===== src/rtl/mem_stage.sv =====
// mem_stage: MEM pipeline stage driving a req/gnt/rvalid data-memory port with
// alignment and timeout checks in front of the MEM/WB register.
module mem_stage #(
    parameter int MAX_WAIT = 15
) (
    input  logic        clk,
    input  logic        reset,
    input  logic        RegWriteM,
    input  logic        MemWriteM,
    input  logic        MemToRegM,
    input  logic        MemReadM,
    input  logic [4:0]  RD_M,
    input  logic [63:0] WriteDataM,
    input  logic [63:0] ALU_ResultM,
    output logic        dmem_req,
    output logic        dmem_we,
    output logic [63:0] dmem_addr,
    output logic [63:0] dmem_wdata,
    input  logic        dmem_gnt,
    input  logic        dmem_rvalid,
    input  logic [63:0] dmem_rdata,
    output logic        StallM,
    output logic        RegWriteW,
    output logic        MemToRegW,
    output logic [4:0]  RD_W,
    output logic [63:0] ReadDataW,
    output logic [63:0] ALU_ResultW,
    output logic        MisalignW,
    output logic        TimeoutW
);
    localparam int CW = $clog2(MAX_WAIT + 1);

    typedef enum logic [1:0] {IDLE, REQ, WAIT} state_t;

    state_t          state, state_nx;
    logic [CW-1:0]   wait_cnt, wait_cnt_nx;
    logic            mem_op, aligned, expire, issue, req_clear;
    logic            wb_rw, wb_m2r, wb_mis, wb_to;
    logic [4:0]      wb_rd;
    logic [63:0]     wb_alu, wb_rdata;

    assign mem_op  = MemReadM | MemWriteM;
    assign aligned = ALU_ResultM[2:0] == 3'd0;
    assign expire  = wait_cnt == CW'(MAX_WAIT - 1);

    always_comb begin
        state_nx    = state;
        wait_cnt_nx = '0;
        StallM      = 1'b0;
        issue       = 1'b0;
        req_clear   = 1'b0;
        wb_rw       = RegWriteM;
        wb_m2r      = MemToRegM;
        wb_rd       = RD_M;
        wb_alu      = ALU_ResultM;
        wb_rdata    = '0;
        wb_mis      = 1'b0;
        wb_to       = 1'b0;
        case (state)
            IDLE: begin
                if (mem_op && aligned) begin
                    StallM   = 1'b1;
                    issue    = 1'b1;
                    state_nx = REQ;
                end else if (mem_op) begin
                    wb_rw  = 1'b0;
                    wb_m2r = 1'b0;
                    wb_mis = 1'b1;
                end
            end
            REQ: begin
                // a granted store completes immediately; a granted load still waits for data
                if (dmem_gnt && dmem_we) begin
                    state_nx  = IDLE;
                    req_clear = 1'b1;
                end else if (expire) begin
                    state_nx  = IDLE;
                    req_clear = 1'b1;
                    wb_rw     = 1'b0;
                    wb_m2r    = 1'b0;
                    wb_to     = 1'b1;
                end else begin
                    StallM      = 1'b1;
                    wait_cnt_nx = wait_cnt + 1'b1;
                    state_nx    = dmem_gnt ? WAIT : REQ;
                    req_clear   = dmem_gnt;
                end
            end
            WAIT: begin
                if (dmem_rvalid) begin
                    state_nx = IDLE;
                    wb_rdata = dmem_rdata;
                end else if (expire) begin
                    state_nx = IDLE;
                    wb_rw    = 1'b0;
                    wb_m2r   = 1'b0;
                    wb_to    = 1'b1;
                end else begin
                    StallM      = 1'b1;
                    wait_cnt_nx = wait_cnt + 1'b1;
                end
            end
            default: state_nx = IDLE;
        endcase
        if (StallM) begin
            wb_rw    = 1'b0;
            wb_m2r   = 1'b0;
            wb_rd    = '0;
            wb_alu   = '0;
            wb_rdata = '0;
            wb_mis   = 1'b0;
            wb_to    = 1'b0;
        end
    end

    always_ff @(posedge clk) begin
        if (!reset) begin
            state       <= IDLE;
            wait_cnt    <= '0;
            dmem_req    <= 1'b0;
            dmem_we     <= 1'b0;
            dmem_addr   <= '0;
            dmem_wdata  <= '0;
            RegWriteW   <= 1'b0;
            MemToRegW   <= 1'b0;
            RD_W        <= '0;
            ReadDataW   <= '0;
            ALU_ResultW <= '0;
            MisalignW   <= 1'b0;
            TimeoutW    <= 1'b0;
        end else begin
            state       <= state_nx;
            wait_cnt    <= wait_cnt_nx;
            if (issue) begin
                dmem_req   <= 1'b1;
                dmem_we    <= MemWriteM & ~MemReadM;
                dmem_addr  <= ALU_ResultM;
                dmem_wdata <= WriteDataM;
            end else if (req_clear) begin
                dmem_req <= 1'b0;
                dmem_we  <= 1'b0;
            end
            RegWriteW   <= wb_rw;
            MemToRegW   <= wb_m2r;
            RD_W        <= wb_rd;
            ReadDataW   <= wb_rdata;
            ALU_ResultW <= wb_alu;
            MisalignW   <= wb_mis;
            TimeoutW    <= wb_to;
        end
    end
endmodule


===== config.mk =====
export PLATFORM = ihp-sg13g2
export DESIGN_NAME = mem_stage
export DESIGN_NICKNAME = d
export VERILOG_FILES = /design/src/rtl/mem_stage.sv
export SDC_FILE = /design/constraint.sdc
export NUM_CORES = 1
export LEC_CHECK = 0
export BUFFER_PORTS_ARGS = -buffer_cell sg13g2_buf_4
export CAP_MARGIN = 40
export CORE_MARGIN = 20
export CORE_UTILIZATION = 53
export DETAILED_ROUTE_END_ITERATION = 16
export PLACE_DENSITY_LB_ADDON = 0.15
export SETUP_SLACK_MARGIN = 0.4
export SYNTH_ARGS = -nofsm -noshare
export SYNTH_HDL_FRONTEND = slang
export SYNTH_SLANG_ARGS = --single-unit

===== constraint.sdc =====
create_clock -name clk -period 2.71 [get_ports clk]
set_input_delay 0 -clock clk [delete_from_list [all_inputs] [get_ports clk]]
set_output_delay 0 -clock clk [all_outputs]
set_load 0.05 [all_outputs]

Word level (Yosys, flattened, before mapping)
Cells that the tools add are included.

word-level totals
  flip-flop bits (word level) = 273
  bits of input ports = 205
  output and inout bits = 268
  word-level logic and storage cells = 75

cells by class
  add/subtract/negate cells = 1
  eq/ne operators = 5
  multiplexer cells = 40
  bitwise operators = 7
  reduce and logical (&&, ||, !) cells = 9

operator list
  kind                 count
  $mux 1               25
  $mux 2               6
  $mux 4               3
  $pmux 1 s3           3
  $pmux 4 s2           1
  $reduce_or 4->1      2
  $pmux 2 s3           1
  $not 1->1            5
  $add 4x1->4 const B  1
  $eq 4x4->1 const B   1
  $logic_not 3->1      1
  $ne 3x3->1 const B   1
  $eq 2x1->1 const B   1
  $eq 2x2->1 const B   1
  $logic_and 1x1->1    2
  $logic_not 2->1      1
  $ne 2x2->1 const B   1
  $pmux 1 s2           1
  $reduce_and 2->1     1
  $reduce_bool 2->1    1
  $reduce_or 2->1      1
  $and 1x1->1          1
  $or 1x1->1           1

Logic depth before layout (Yosys ltp)
Gate-level depths: netlist of run 1.

  word-level depth = 6
  gate-level depth with buffers = 9
  depth with buffers taken out = 4

Worst setup path before layout of run 1
No wires, ideal clock.

  path type = register -> register
  from = reg dmem_we
  to = reg ReadDataW[10]
  setup time = 131 ps
  arrival = 928 ps
  required time = 2,579 ps
  setup slack = 1,652 ps
  cell stages (with the launch flop) = 7
  path buffers = 2
  period minus slack after synthesis = 1,058 ps
  cells stage by stage = dfrbpq_1 -> nand2_1 -> a22oi_1 -> a21oi_2 -> buf_8 -> buf_8 -> nor3_1

on the way
  longest elaborated chain between the ends = 4

RTL lines
  what                              line  text
  start: declaration                16    output logic dmem_we,
  start signal: assignment          136   dmem_we <= MemWriteM & ~MemReadM;
  $logic_and 1x1->1                 73    if (dmem_gnt && dmem_we) begin
  $mux 1                            73
  $pmux 1 s3                        59    case (state)
  $reduce_or 4->1 (no source line)  -
  end signal: assignment            146   ReadDataW <= wb_rdata;
  end: declaration                  26    output logic [63:0] ReadDataW,

Every way passes these cells.
A chain may end at the register's enable or synchronous reset.

Worst setup path after layout of run 1
  from = in ALU_ResultM[0]
  to = reg ReadDataW[35]

on the way
  longest elaborated chain between the ends = 5

RTL lines
  what                              line  text
  start: declaration                14    input logic [63:0] ALU_ResultM,
  $logic_not 3->1                   43    assign aligned = ALU_ResultM[2:0] == 3'd0;
  $logic_and 1x1->1                 61    if (mem_op && aligned) begin
  $mux 1                            61
  $pmux 1 s3                        59
  $reduce_or 4->1 (no source line)  -

Every way passes these cells.

==> metrics.md, run 1 <==
| Metric | Value |
|---|---|
| Post-layout total power | `0.0105 W` |
| Peak supply drop | `0.00881 V` |
| Netlist cell types | `28` |
| Number of clock buffers inserted by TritonCTS | `44` |
| Share of post-route cells with drive strength above 1 | `25.3%` |
| Shortest clock period the worst path allows after layout | `2110 ps` |
| Pre-Repair DR Iteration Count | `5` |
| Combined buffer and inverter count along the critical path | `6` |
| Post-layout net count | `2305` |
| Power per cell area | `305 nW/um^2` |
| CP Launch Point | `ALU_ResultM[0]` |
| Max-fanout violation count | `0` |
| Number of ports placed on the die boundary | `473` |
| Remaining global-route overflow | `0` |
| Critical path start-end classification | `in2reg` |
| Number of flip-flops and latches in the synthesized netlist | `273` |
| Result of the run | `complete, no violations` |
| Starting Density | `54.7%` |
| Row cnt | `50` |
| Total of buffers placed on input and output ports | `472` |
| Clock Skew | `11.8 ps` |
| Global-route Metal3 utilization | `26.5%` |
| Post-placement cell area | `28800 um^2` |
| Dpl hpwl | `45400 um` |
| Core Util, Final | `93.3%` |
| Startpoint of the worst register-to-register path | `state[0]` |
| Max Clock Freq | `474 MHz` |
| Pleak | `583 nW` |
| Die Y-Extent | `235 um` |
| Count of final setup violators | `0` |
| Number of inserted filler cells in the final layout | `708` |
| CP Data Required Time | `2890 ps` |
| DRC violation total after the first TritonRoute iteration | `1331` |
| Cell types with the largest area share after synthesis | `dfrbpq_1 67%, nand2_1 9.3%, nor3_1 6.1%, a21oi_1 5.7%, nand3_1 3.1%` |
| Number of global-route vias before repair | `12800` |
| Number of buffers between clock root and the deepest sink | `3` |
| Antenna diode instance count | `0` |
| X dimension of the die | `235 um` |
| Global-route wire length before repair | `116000 um` |
| Number of max-slew violations in the final report | `0` |
| CP Data Arrival Time | `2290 ps` |
| Routability cong. | `0.624` |
| Synth warn | `1` |
| Initial antenna violation count | `0` |
| TritonCTS clock tree | `done` |
| Vias per std cell | `6.22` |
| Area of the placeable core | `36700 um^2` |
| TritonCTS Sinks | `273` |
| H-tree depth | `3` |
| Master cell of the clock root buffer | `buf_8` |
| TNS Setup | `0 ps` |
| Clock slew seen by the registers of the worst setup and hold paths | `30 ps` |
| Mean post-synth cell area | `18.8 um^2` |
| Netlist area before placement | `20100 um^2` |
| CTS hold repair buffers | `207` |
| Top cell type's share of synthesized area | `66.5%` |
| Residual DRC count | `0` |
| Gate count after technology mapping | `1068` |
| Tap cells | `0` |
| Final period utilization | `77.9%` |
| Fraction of Metal2 tracks used by global routing | `50.8%` |
| Cells traversed along the worst timing path | `dlygate4sd3_1 -> buf_4 -> nor3_1 -> nand3_1 -> nand2_1 -> buf_1 -> buf_1 -> buf_1 -> buf_1 -> nor3_1` |
| Endpoint class of the critical path | `flop` |
| Cts repair resizes | `0` |
| Total GRT Usage | `19.3%` |
| Cell repeated most along the worst path | `buf_1` |
| CP Launch Type | `primary input` |
| Post-placement setup slack | `900 ps` |
| Path class of the lowest-slack min-delay path | `in2reg` |
| Transition time at the pin with the least slew margin | `329 ps` |
| Top cell family by delay on the critical path | `buffers and inverters` |
| Peak-usage layer in the global routing report | `Metal2` |
| DRT antenna net count | `0` |
| Share of the yosys chip area belonging to registers | `66.5%` |
| Worst-case setup margin in the final layout | `600 ps` |
| RSZ-0062 raised after global routing | `no` |
| Max Cap Viol | `0` |
| GR Util Metal4 | `3.20%` |
| Insertion delay of the later-clocked pin in the worst-skew pair | `310 ps` |
| Largest fanout on the critical path | `8` |
| Pin count of the biggest net entering global routing | `9` |
| Drt total wl | `82200 um` |
| Total die area | `55100 um^2` |
| Slowest CP cell | `dlygate4sd3_1` |
| CP max stage delay | `370 ps` |
| Post-CTS Repair Setup Buffers | `0` |
| Area growth syn-to-layout | `70.5%` |
| Cell taking the most area after synthesis | `dfrbpq_1` |
| Final design area excluding fillers | `34300 um^2` |
| Count of final hold-check violations | `0` |
| Total number of vias | `13100` |
| Final routed wire length divided by cell count | `39.0 um` |
| Startpoint of the worst hold path | `reset` |
| Worst rel slew slack | `86.9%` |
==> stage by stage <==
stage,hold WS [ps],cells
2_1_floorplan,87.6,1340
3_3_place_gp,151,1847
3_5_place_dp,151,1847
4_1_cts,9.98,2105
5_1_grt,33.2,2105
6_report,37.6,2105
==> final cells by class <==
type                    count  area [um^2]  area share, %
tie cells                 273         1980           5.78
clock inverters             1         5.44         0.0159
inverters                  76          414           1.21
clock buffers              50         2070           6.05
repair buffers            804        11100           32.5
flip-flops and latches    273        13400           39.0
multi-input cells         628         5270           15.4
==> registers in the layout (all words and copies together), names as in the netlist, 2 cells and up <==
| signal | count |
|---|---|
| ReadDataW | 64 |
| RD_W | 5 |
| wait_cnt | 4 |
| dmem_addr | 64 |
| dmem_wdata | 64 |
| ALU_ResultW | 64 |
| state | 2 |
==> logic make-up (layout without fill, tap and decap cells) <==
family	Yosys count	after routing	synth area share (%)
flip-flops	273	273	66.5
AND/OR/NAND/NOR	490	490	19.9
buffers and inverters	166	931	7.19
XOR/XNOR	2	2	0.144
other	1	273	0.0361
AO/OA/AOI/OAI	136	136	6.19
==> final timing paths <==
kind	end	slack, ps	cells past startpoint
max	ReadDataW[35]	600	10
min	state[1]	40	4
max reg2reg	ReadDataW[35]	700	8
min reg2reg	dmem_addr[2]	280	1
==> cell usage after synthesis <==
master	n
nor3_1	136
xnor2_1	1
nand2b_1	1
or2_1	2
nand3b_1	2
o21ai_1	5
buf_8	14
a21oi_1	127
inv_1	76
tiehi	1
nand4_1	1
nand2_1	257
nor2_2	1
dfrbpq_1	273
buf_1	44
nor4_1	2
nor2_1	8
nor2b_1	5
nor2b_2	1
buf_4	17
or3_1	1
a22oi_1	3
a21oi_2	1
buf_2	15
nor4_2	1
xor2_1	1
and2_1	4
nand3_1	68
==> cell usage in the layout (no fill, tap or decap), types with 2 or more instances in the layout <==
| master | count |
|---|---|
| dlygate4sd3_1 | 207 |
| nor4_1 | 2 |
| nand3_1 | 68 |
| nor3_1 | 136 |
| buf_16 | 41 |
| dfrbpq_1 | 273 |
| buf_4 | 472 |
| inv_1 | 77 |
| buf_1 | 119 |
| tiehi | 273 |
| buf_2 | 6 |
| o21ai_1 | 5 |
| buf_8 | 9 |
| a21oi_1 | 127 |
| a22oi_1 | 3 |
| or2_1 | 2 |
| nand3b_1 | 2 |
| and2_1 | 4 |
| nand2_1 | 257 |
| nor2_1 | 8 |
| nor2b_1 | 5 |
==> power by group <==
group	switching, W	total, W	internal, W
combinational	0.000595	0.00106	0.000468
sequential	0.0000448	0.00564	0.00560
clock	0.00132	0.00375	0.00244
==> worst min-delay path: cells and delay by family <==
kind                   cells  cell delay [ps]
buffers and inverters      2              200
AND/OR/NAND/NOR            2              100
==> per-layer routing <==
layer   up-vias  wire, um
Metal1     5497         -
Metal3     1022     32700
Metal5        -       101
Metal4       16      9430
Metal2     6553     39900
Power figures use the tool's default switching activity.
==> run 2: changes to the inputs <==
Settings changed: CORE_UTILIZATION 53 to 45.
Clock period 2.71 ns to 1.85 ns, I/O delays scaled along.
==> metrics.md, run 2 (synthesis results as in run 1) <==
| Metric | Value |
|---|---|
| Initial antenna violation count | `0 (unchanged)` |
| Insertion delay of the later-clocked pin in the worst-skew pair | `310 ps (about the same)` |
| CP max stage delay | `230 ps (-140 ps)` |
| Max-fanout violation count | `0 (unchanged)` |
| Worst-case hold slack | `43.3 ps (+5.71 ps)` |
| Most frequent cells in the layout | `475 x buf_4, 273 x tiehi, 271 x dfrbpq_1` |
| Dpl hpwl | `44800 um (-1.3%)` |
| Share of post-route cells with drive strength above 1 | `26.2% (+0.96 points)` |
| Number of max-slew violations in the final report | `0 (unchanged)` |
| Tap cells | `0 (unchanged)` |
| Number of global-route vias before repair | `11400 (-11%)` |
| Combined buffer and inverter count along the critical path | `3 (-3)` |
| Top cell family by delay on the critical path | `buffers and inverters` |
| Post-layout net count | `2323 (+0.78%)` |
| Total die area | `63200 um^2 (+15%)` |
| Pre-Repair DR Iteration Count | `5 (unchanged)` |
| Largest fanout on the critical path | `8 (unchanged)` |
| Drt total wl | `63700 um (-22%)` |
| H-tree depth | `3 (unchanged)` |
| CP Data Arrival Time | `1530 ps (-760 ps)` |
| Die Y-Extent | `251 um (+7.1%)` |
| Metal4 WL post-DR | `2270 um (-76%)` |
| Critical path start-end classification | `reg2reg` |
| Count of final hold-check violations | `0 (unchanged)` |
| Total of buffers placed on input and output ports | `472 (unchanged)` |
| Master cell of the clock root buffer | `buf_8` |
| Final period utilization | `75.9%` |
| Total number of vias | `11100 (-15%)` |
| Final routed wire length divided by cell count | `30.0 um (-23%)` |
| Power per cell area | `438 nW/um^2 (+43%)` |
| Number of clock buffers inserted by TritonCTS | `44 (unchanged)` |
| Routability cong. | `0.611 (-2.2%)` |
| Transition time at the pin with the least slew margin | `218 ps (-111 ps)` |
| Metal3 wire length | `26800 um (-18%)` |
| Clock slew seen by the registers of the worst setup and hold paths | `30 ps (about the same)` |
| TritonCTS clock tree | `done` |
| Cell repeated most along the worst path | `buf_1` |
| Clock Skew | `10.3 ps (-1.47 ps)` |
| Number of ports placed on the die boundary | `473 (unchanged)` |
| Total GRT Usage | `12.9% (-6.4 points)` |
| Max Clock Freq | `713 MHz` |
| Remaining global-route overflow | `0 (unchanged)` |
| Area growth syn-to-layout | `71.7%` |
| Starting Density | `45.9% (-8.8 points)` |
| Peak supply drop | `0.0105 V (+19%)` |
| TritonCTS Sinks | `273 (unchanged)` |
| Vias per std cell | `5.21 (-16%)` |
| CP Data Required Time | `1980 ps (-910 ps)` |
| X dimension of the die | `251 um (+7.1%)` |
| Result of the run | `complete, no violations` |
| Area of the placeable core | `43800 um^2 (+19%)` |
| Global-route wire length before repair | `91200 um (-21%)` |
| Cells traversed along the worst timing path | `nor2b_2 -> a22oi_1 -> a21oi_2 -> buf_1 -> buf_1 -> buf_1 -> nor3_1` |
| RSZ-0062 raised after global routing | `yes` |
| Row cnt | `55 (+10%)` |
| Pin count of the biggest net entering global routing | `9 (unchanged)` |
| Count of final setup violators | `0 (unchanged)` |
| Shortest clock period the worst path allows after layout | `1400 ps` |
| Routed Metal2 length | `34600 um (-13%)` |
| Max Cap Viol | `0 (unchanged)` |
| Antenna diode instance count | `0 (unchanged)` |
| Pleak | `946 nW (+62%)` |
| Number of buffers between clock root and the deepest sink | `3 (unchanged)` |
| TNS Setup | `0 ps (unchanged)` |
| Residual DRC count | `0 (unchanged)` |
| Worst rel slew slack | `91.3% (+4.4 points)` |
| Path class of the lowest-slack min-delay path | `in2reg` |
| DRC violation total after the first TritonRoute iteration | `678 (-49%)` |
| Leading cell type in the layout, fill and taps excluded | `buf_4` |
| Slowest CP cell | `nor3_1` |
| CP Launch Type | `flop` |
| DRT antenna net count | `0 (unchanged)` |
| Endpoint class of the critical path | `flop` |
-- run 2: changes by cell type in the layout (fill, tap and decap cells not counted), moves of 2 or more --
cell,change
buf_2,+14
dfrbpq_2,+2
buf_8,+3
buf_4,+3
buf_1,-2
dfrbpq_1,-2
-- run 2: worst min-delay path: cells and delay by family --
| family | cells | cell delay (ps) |
|---|---|---|
| AND/OR/NAND/NOR | 3 | 250 |
| buffers and inverters | 1 | 60 |
-- run 2: timing repair --
item,4_1_cts,5_1_grt
hold buffers,207,0
pin swaps,1,1
gates resized for setup,6,17
endpoints found under the setup margin,10,73
hold endpoints to repair,263,0
cloned,0,0
setup buffers,3,4
-- run 2: report_power, final --
part / internal, W / switching, W / total, W
clock: 0.00357 / 0.00181 / 0.00538
combinational: 0.000699 / 0.000777 / 0.00148
sequential: 0.00820 / 0.0000539 / 0.00826
total: 0.0125 / 0.00264 / 0.0151
-- run 2: worst paths after layout --
kind / slack (ps) / end / startpoint / cells past startpoint
setup / recovery: 450 / ALU_ResultW[16] / state[0] / 7
hold / removal: 40 / MisalignW / MemReadM / 4
setup reg to reg: 450 / ALU_ResultW[16] / state[0] / 7
hold reg to reg: 270 / dmem_addr[0] / dmem_addr[0] / 1
-- run 2: layer usage --
layer | share of wire [%] | global-route usage (%)
Metal4 | 3.6 | 0.660
Metal2 | 54 | 33.7
Metal3 | 42 | 19.1
Metal5 | 0 | 0
-- run 2: layout make-up --
type	count	area (um^2)
tie cells	273	1980
flip-flops and latches	273	13400
fillers	1588	9300
inverters	76	414
clock buffers	50	2070
repair buffers	822	11400
clock inverters	1	5.44
multi-input cells	628	5290
-- run 2: per-stage QoR --
step	power (W)	setup WS (ps)	std cells	util (%)	area, um^2
5_1_grt	0.0154	373	2123	78.8	34500
3_5_place_dp	0.00945	358	1858	66.0	28900
2_1_floorplan	0.00888	792	1340	-	22100
4_1_cts	0.0151	385	2119	78.6	34400
3_3_place_gp	0.00943	447	1858	66.0	28900
6_report	0.0151	447	2123	78.8	34500
==> run 3: changes to the inputs <==
Clock period 1.85 ns to 1.28 ns, I/O delays scaled along.
==> metrics.md, run 3 (synthesis results as in run 1) <==
| Metric | Value |
|---|---|
| Pre-Repair DR Iteration Count | `5 (unchanged)` |
| Critical register-to-register path endpoint | `TimeoutW` |
| End of the worst hold path | `ALU_ResultW[1]` |
| Post-placement setup slack | `26.9 ps (-331 ps)` |
| CP Data Required Time | `1440 ps (-540 ps)` |
| Number of ports placed on the die boundary | `473 (unchanged)` |
| TritonCTS clock tree | `done` |
| Antenna diode instance count | `0 (unchanged)` |
| Startpoint of the worst hold path | `reset` |
| Hold path depth | `5 (+1)` |
| Total GRT Usage | `14.5% (+1.5 points)` |
| Drt total wl | `93000 um (+46%)` |
| Row cnt | `55 (unchanged)` |
| Vias per std cell | `6.15 (+18%)` |
| Total of buffers placed on input and output ports | `472 (unchanged)` |
| Pleak | `777 nW (-18%)` |
| Final design area excluding fillers | `41300 um^2 (+20%)` |
| Critical path start-end classification | `reg2reg` |
| Dpl hpwl | `45000 um (+0.43%)` |
| TNS Setup | `-2970 ps (-2970 ps)` |
| X dimension of the die | `251 um (unchanged)` |
| Share of post-route cells with drive strength above 1 | `51.0% (+25 points)` |
| Startpoint of the worst register-to-register path | `state[1]` |
| Starting Density | `45.9% (unchanged)` |
| Tap cells | `0 (unchanged)` |
| Worst rel slew slack | `88.1% (-3.2 points)` |
| Largest fanout on the critical path | `4 (-4)` |
| H-tree depth | `3 (unchanged)` |
| Endpoint class of the critical path | `flop` |
| Power per cell area | `561 nW/um^2 (+28%)` |
| Number of global-route vias before repair | `12200 (+6.8%)` |
| DRT antenna net count | `0 (unchanged)` |
| Count of final setup violators | `87 (+87)` |
| Clock slew seen by the registers of the worst setup and hold paths | `30 ps (about the same)` |
| Post-layout total power | `0.0232 W (+53%)` |
| Routed Metal2 length | `49300 um (+42%)` |
| Result of the run | `finished with violations` |
| Insertion delay of the later-clocked pin in the worst-skew pair | `320 ps (about the same)` |
| Remaining global-route overflow | `0 (unchanged)` |
| Max Clock Freq | `693 MHz (-2.8%)` |
| Global-route wire length before repair | `102000 um (+12%)` |
| Routability cong. | `0.595 (-2.6%)` |
| Max-fanout violation count | `0 (unchanged)` |
| Metal4 WL post-DR | `8750 um (+290%)` |
| Worst-case setup margin in the final layout | `-164 ps (-610 ps)` |
| Post-placement cell area | `29700 um^2 (+2.7%)` |
| Area growth syn-to-layout | `106%` |
| Post-layout net count | `2406 (+3.6%)` |
| CP Launch Type | `flop` |
| Final routed wire length divided by cell count | `42.2 um (+41%)` |
| Transition time at the pin with the least slew margin | `298 ps (+79.9 ps)` |
| Number of buffers between clock root and the deepest sink | `3 (unchanged)` |
| Minimum setup slack among reg-to-reg paths | `-160 ps (-610 ps)` |
| Metal3 wire length | `34900 um (+30%)` |
| Initial antenna violation count | `0 (unchanged)` |
| Shortest clock period the worst path allows after layout | `1440 ps (+40.3 ps)` |
| Residual DRC count | `0 (unchanged)` |
| Violations in the final reports | `negative setup slack` |
| Clock Skew | `15.8 ps (+5.45 ps)` |
| Path class of the lowest-slack min-delay path | `in2reg` |
| Most frequent cells in the layout | `478 x buf_4, 273 x tiehi, 270 x dfrbpq_1` |
| Total number of vias | `13600 (+23%)` |
| TritonCTS Sinks | `273 (unchanged)` |
| Number of max-slew violations in the final report | `0 (unchanged)` |
| RSZ-0062 raised after global routing | `yes` |
| Area of the placeable core | `43800 um^2 (unchanged)` |
| Total die area | `63200 um^2 (unchanged)` |
| Die Y-Extent | `251 um (unchanged)` |
| DRC violation total after the first TritonRoute iteration | `1363 (+100%)` |
| Master cell of the clock root buffer | `buf_8` |
| Peak supply drop | `0.0110 V (+4.8%)` |
| Number of clock buffers inserted by TritonCTS | `44 (unchanged)` |
| Cells on worst reg2reg path | `13 (+6)` |
| Final period utilization | `113% (+37 points)` |
| Count of final hold-check violations | `0 (unchanged)` |
| Leading cell type in the layout, fill and taps excluded | `buf_4` |
| Pin count of the biggest net entering global routing | `9 (unchanged)` |
| Max Cap Viol | `0 (unchanged)` |
| CP Data Arrival Time | `1600 ps (+70 ps)` |
run 3: stage by stage:
step           utilization (%)  hold slack (ps)  std cells
6_report                  94.3             72.3       2206
5_1_grt                   94.3             51.1       2206
4_1_cts                   85.1            0.549       2173
3_5_place_dp              67.8              154       1871
3_3_place_gp              67.8              151       1871
2_1_floorplan                -             86.4       1340
run 3: timing repair:
item / CTS / global route
hold buffers: 205 / 0
setup buffers: 46 / 33
hold endpoints to repair: 264 / 0
pin swaps: 31 / 194
setup endpoints to repair: 271 / 273
resized for setup: 220 / 492
run 3: worst max-delay path by stage:
stage / start / to / slack, ps / depth (start not counted)
finish: state[1] / TimeoutW / -160 / 13
detailed placement: state[1] / ReadDataW[23] / 30 / 6
floorplan: state[0] / ReadDataW[12] / 330 / 7
CTS: state[1] / wait_cnt[0] / 50 / 11
global placement: state[1] / ReadDataW[23] / 90 / 7
global route: state[1] / TimeoutW / -220 / 12
run 3: power breakdown:
group,switching [W],internal [W]
Sequential,0.000107,0.0119
Clock,0.00296,0.00516
Combinational,0.00154,0.00157
Total,0.00461,0.0186
run 3: layout make-up:
cell class | instances | area [um^2]
tie cells | 273 | 1980
multi-input cells | 628 | 7520
repair buffers | 905 | 15900
flip-flops and latches | 273 | 13400
clock inverters | 1 | 5.44
fillers | 705 | 2490
inverters | 76 | 414
clock buffers | 50 | 2070
run 3: per-layer routing:
metal	vias to the layer above	share of wire (%)	GRT usage, %
Metal5	-	0.18	0
Metal4	11	9.4	1.24
Metal3	941	37	20.1
Metal2	6901	53	38.7
Metal1	5715	-	-
run 3: critical path: stages, from the launching register on:
cell and delay, ps:
dfrbpq_2 190, buf_8 80, nor2b_2 60, a22oi_1 80
buf_1 80, buf_1 70, buf_1 80, buf_1 90
buf_1 70, buf_1 70, buf_2 80, buf_1 80
nand2b_1 130, nor2_1 120
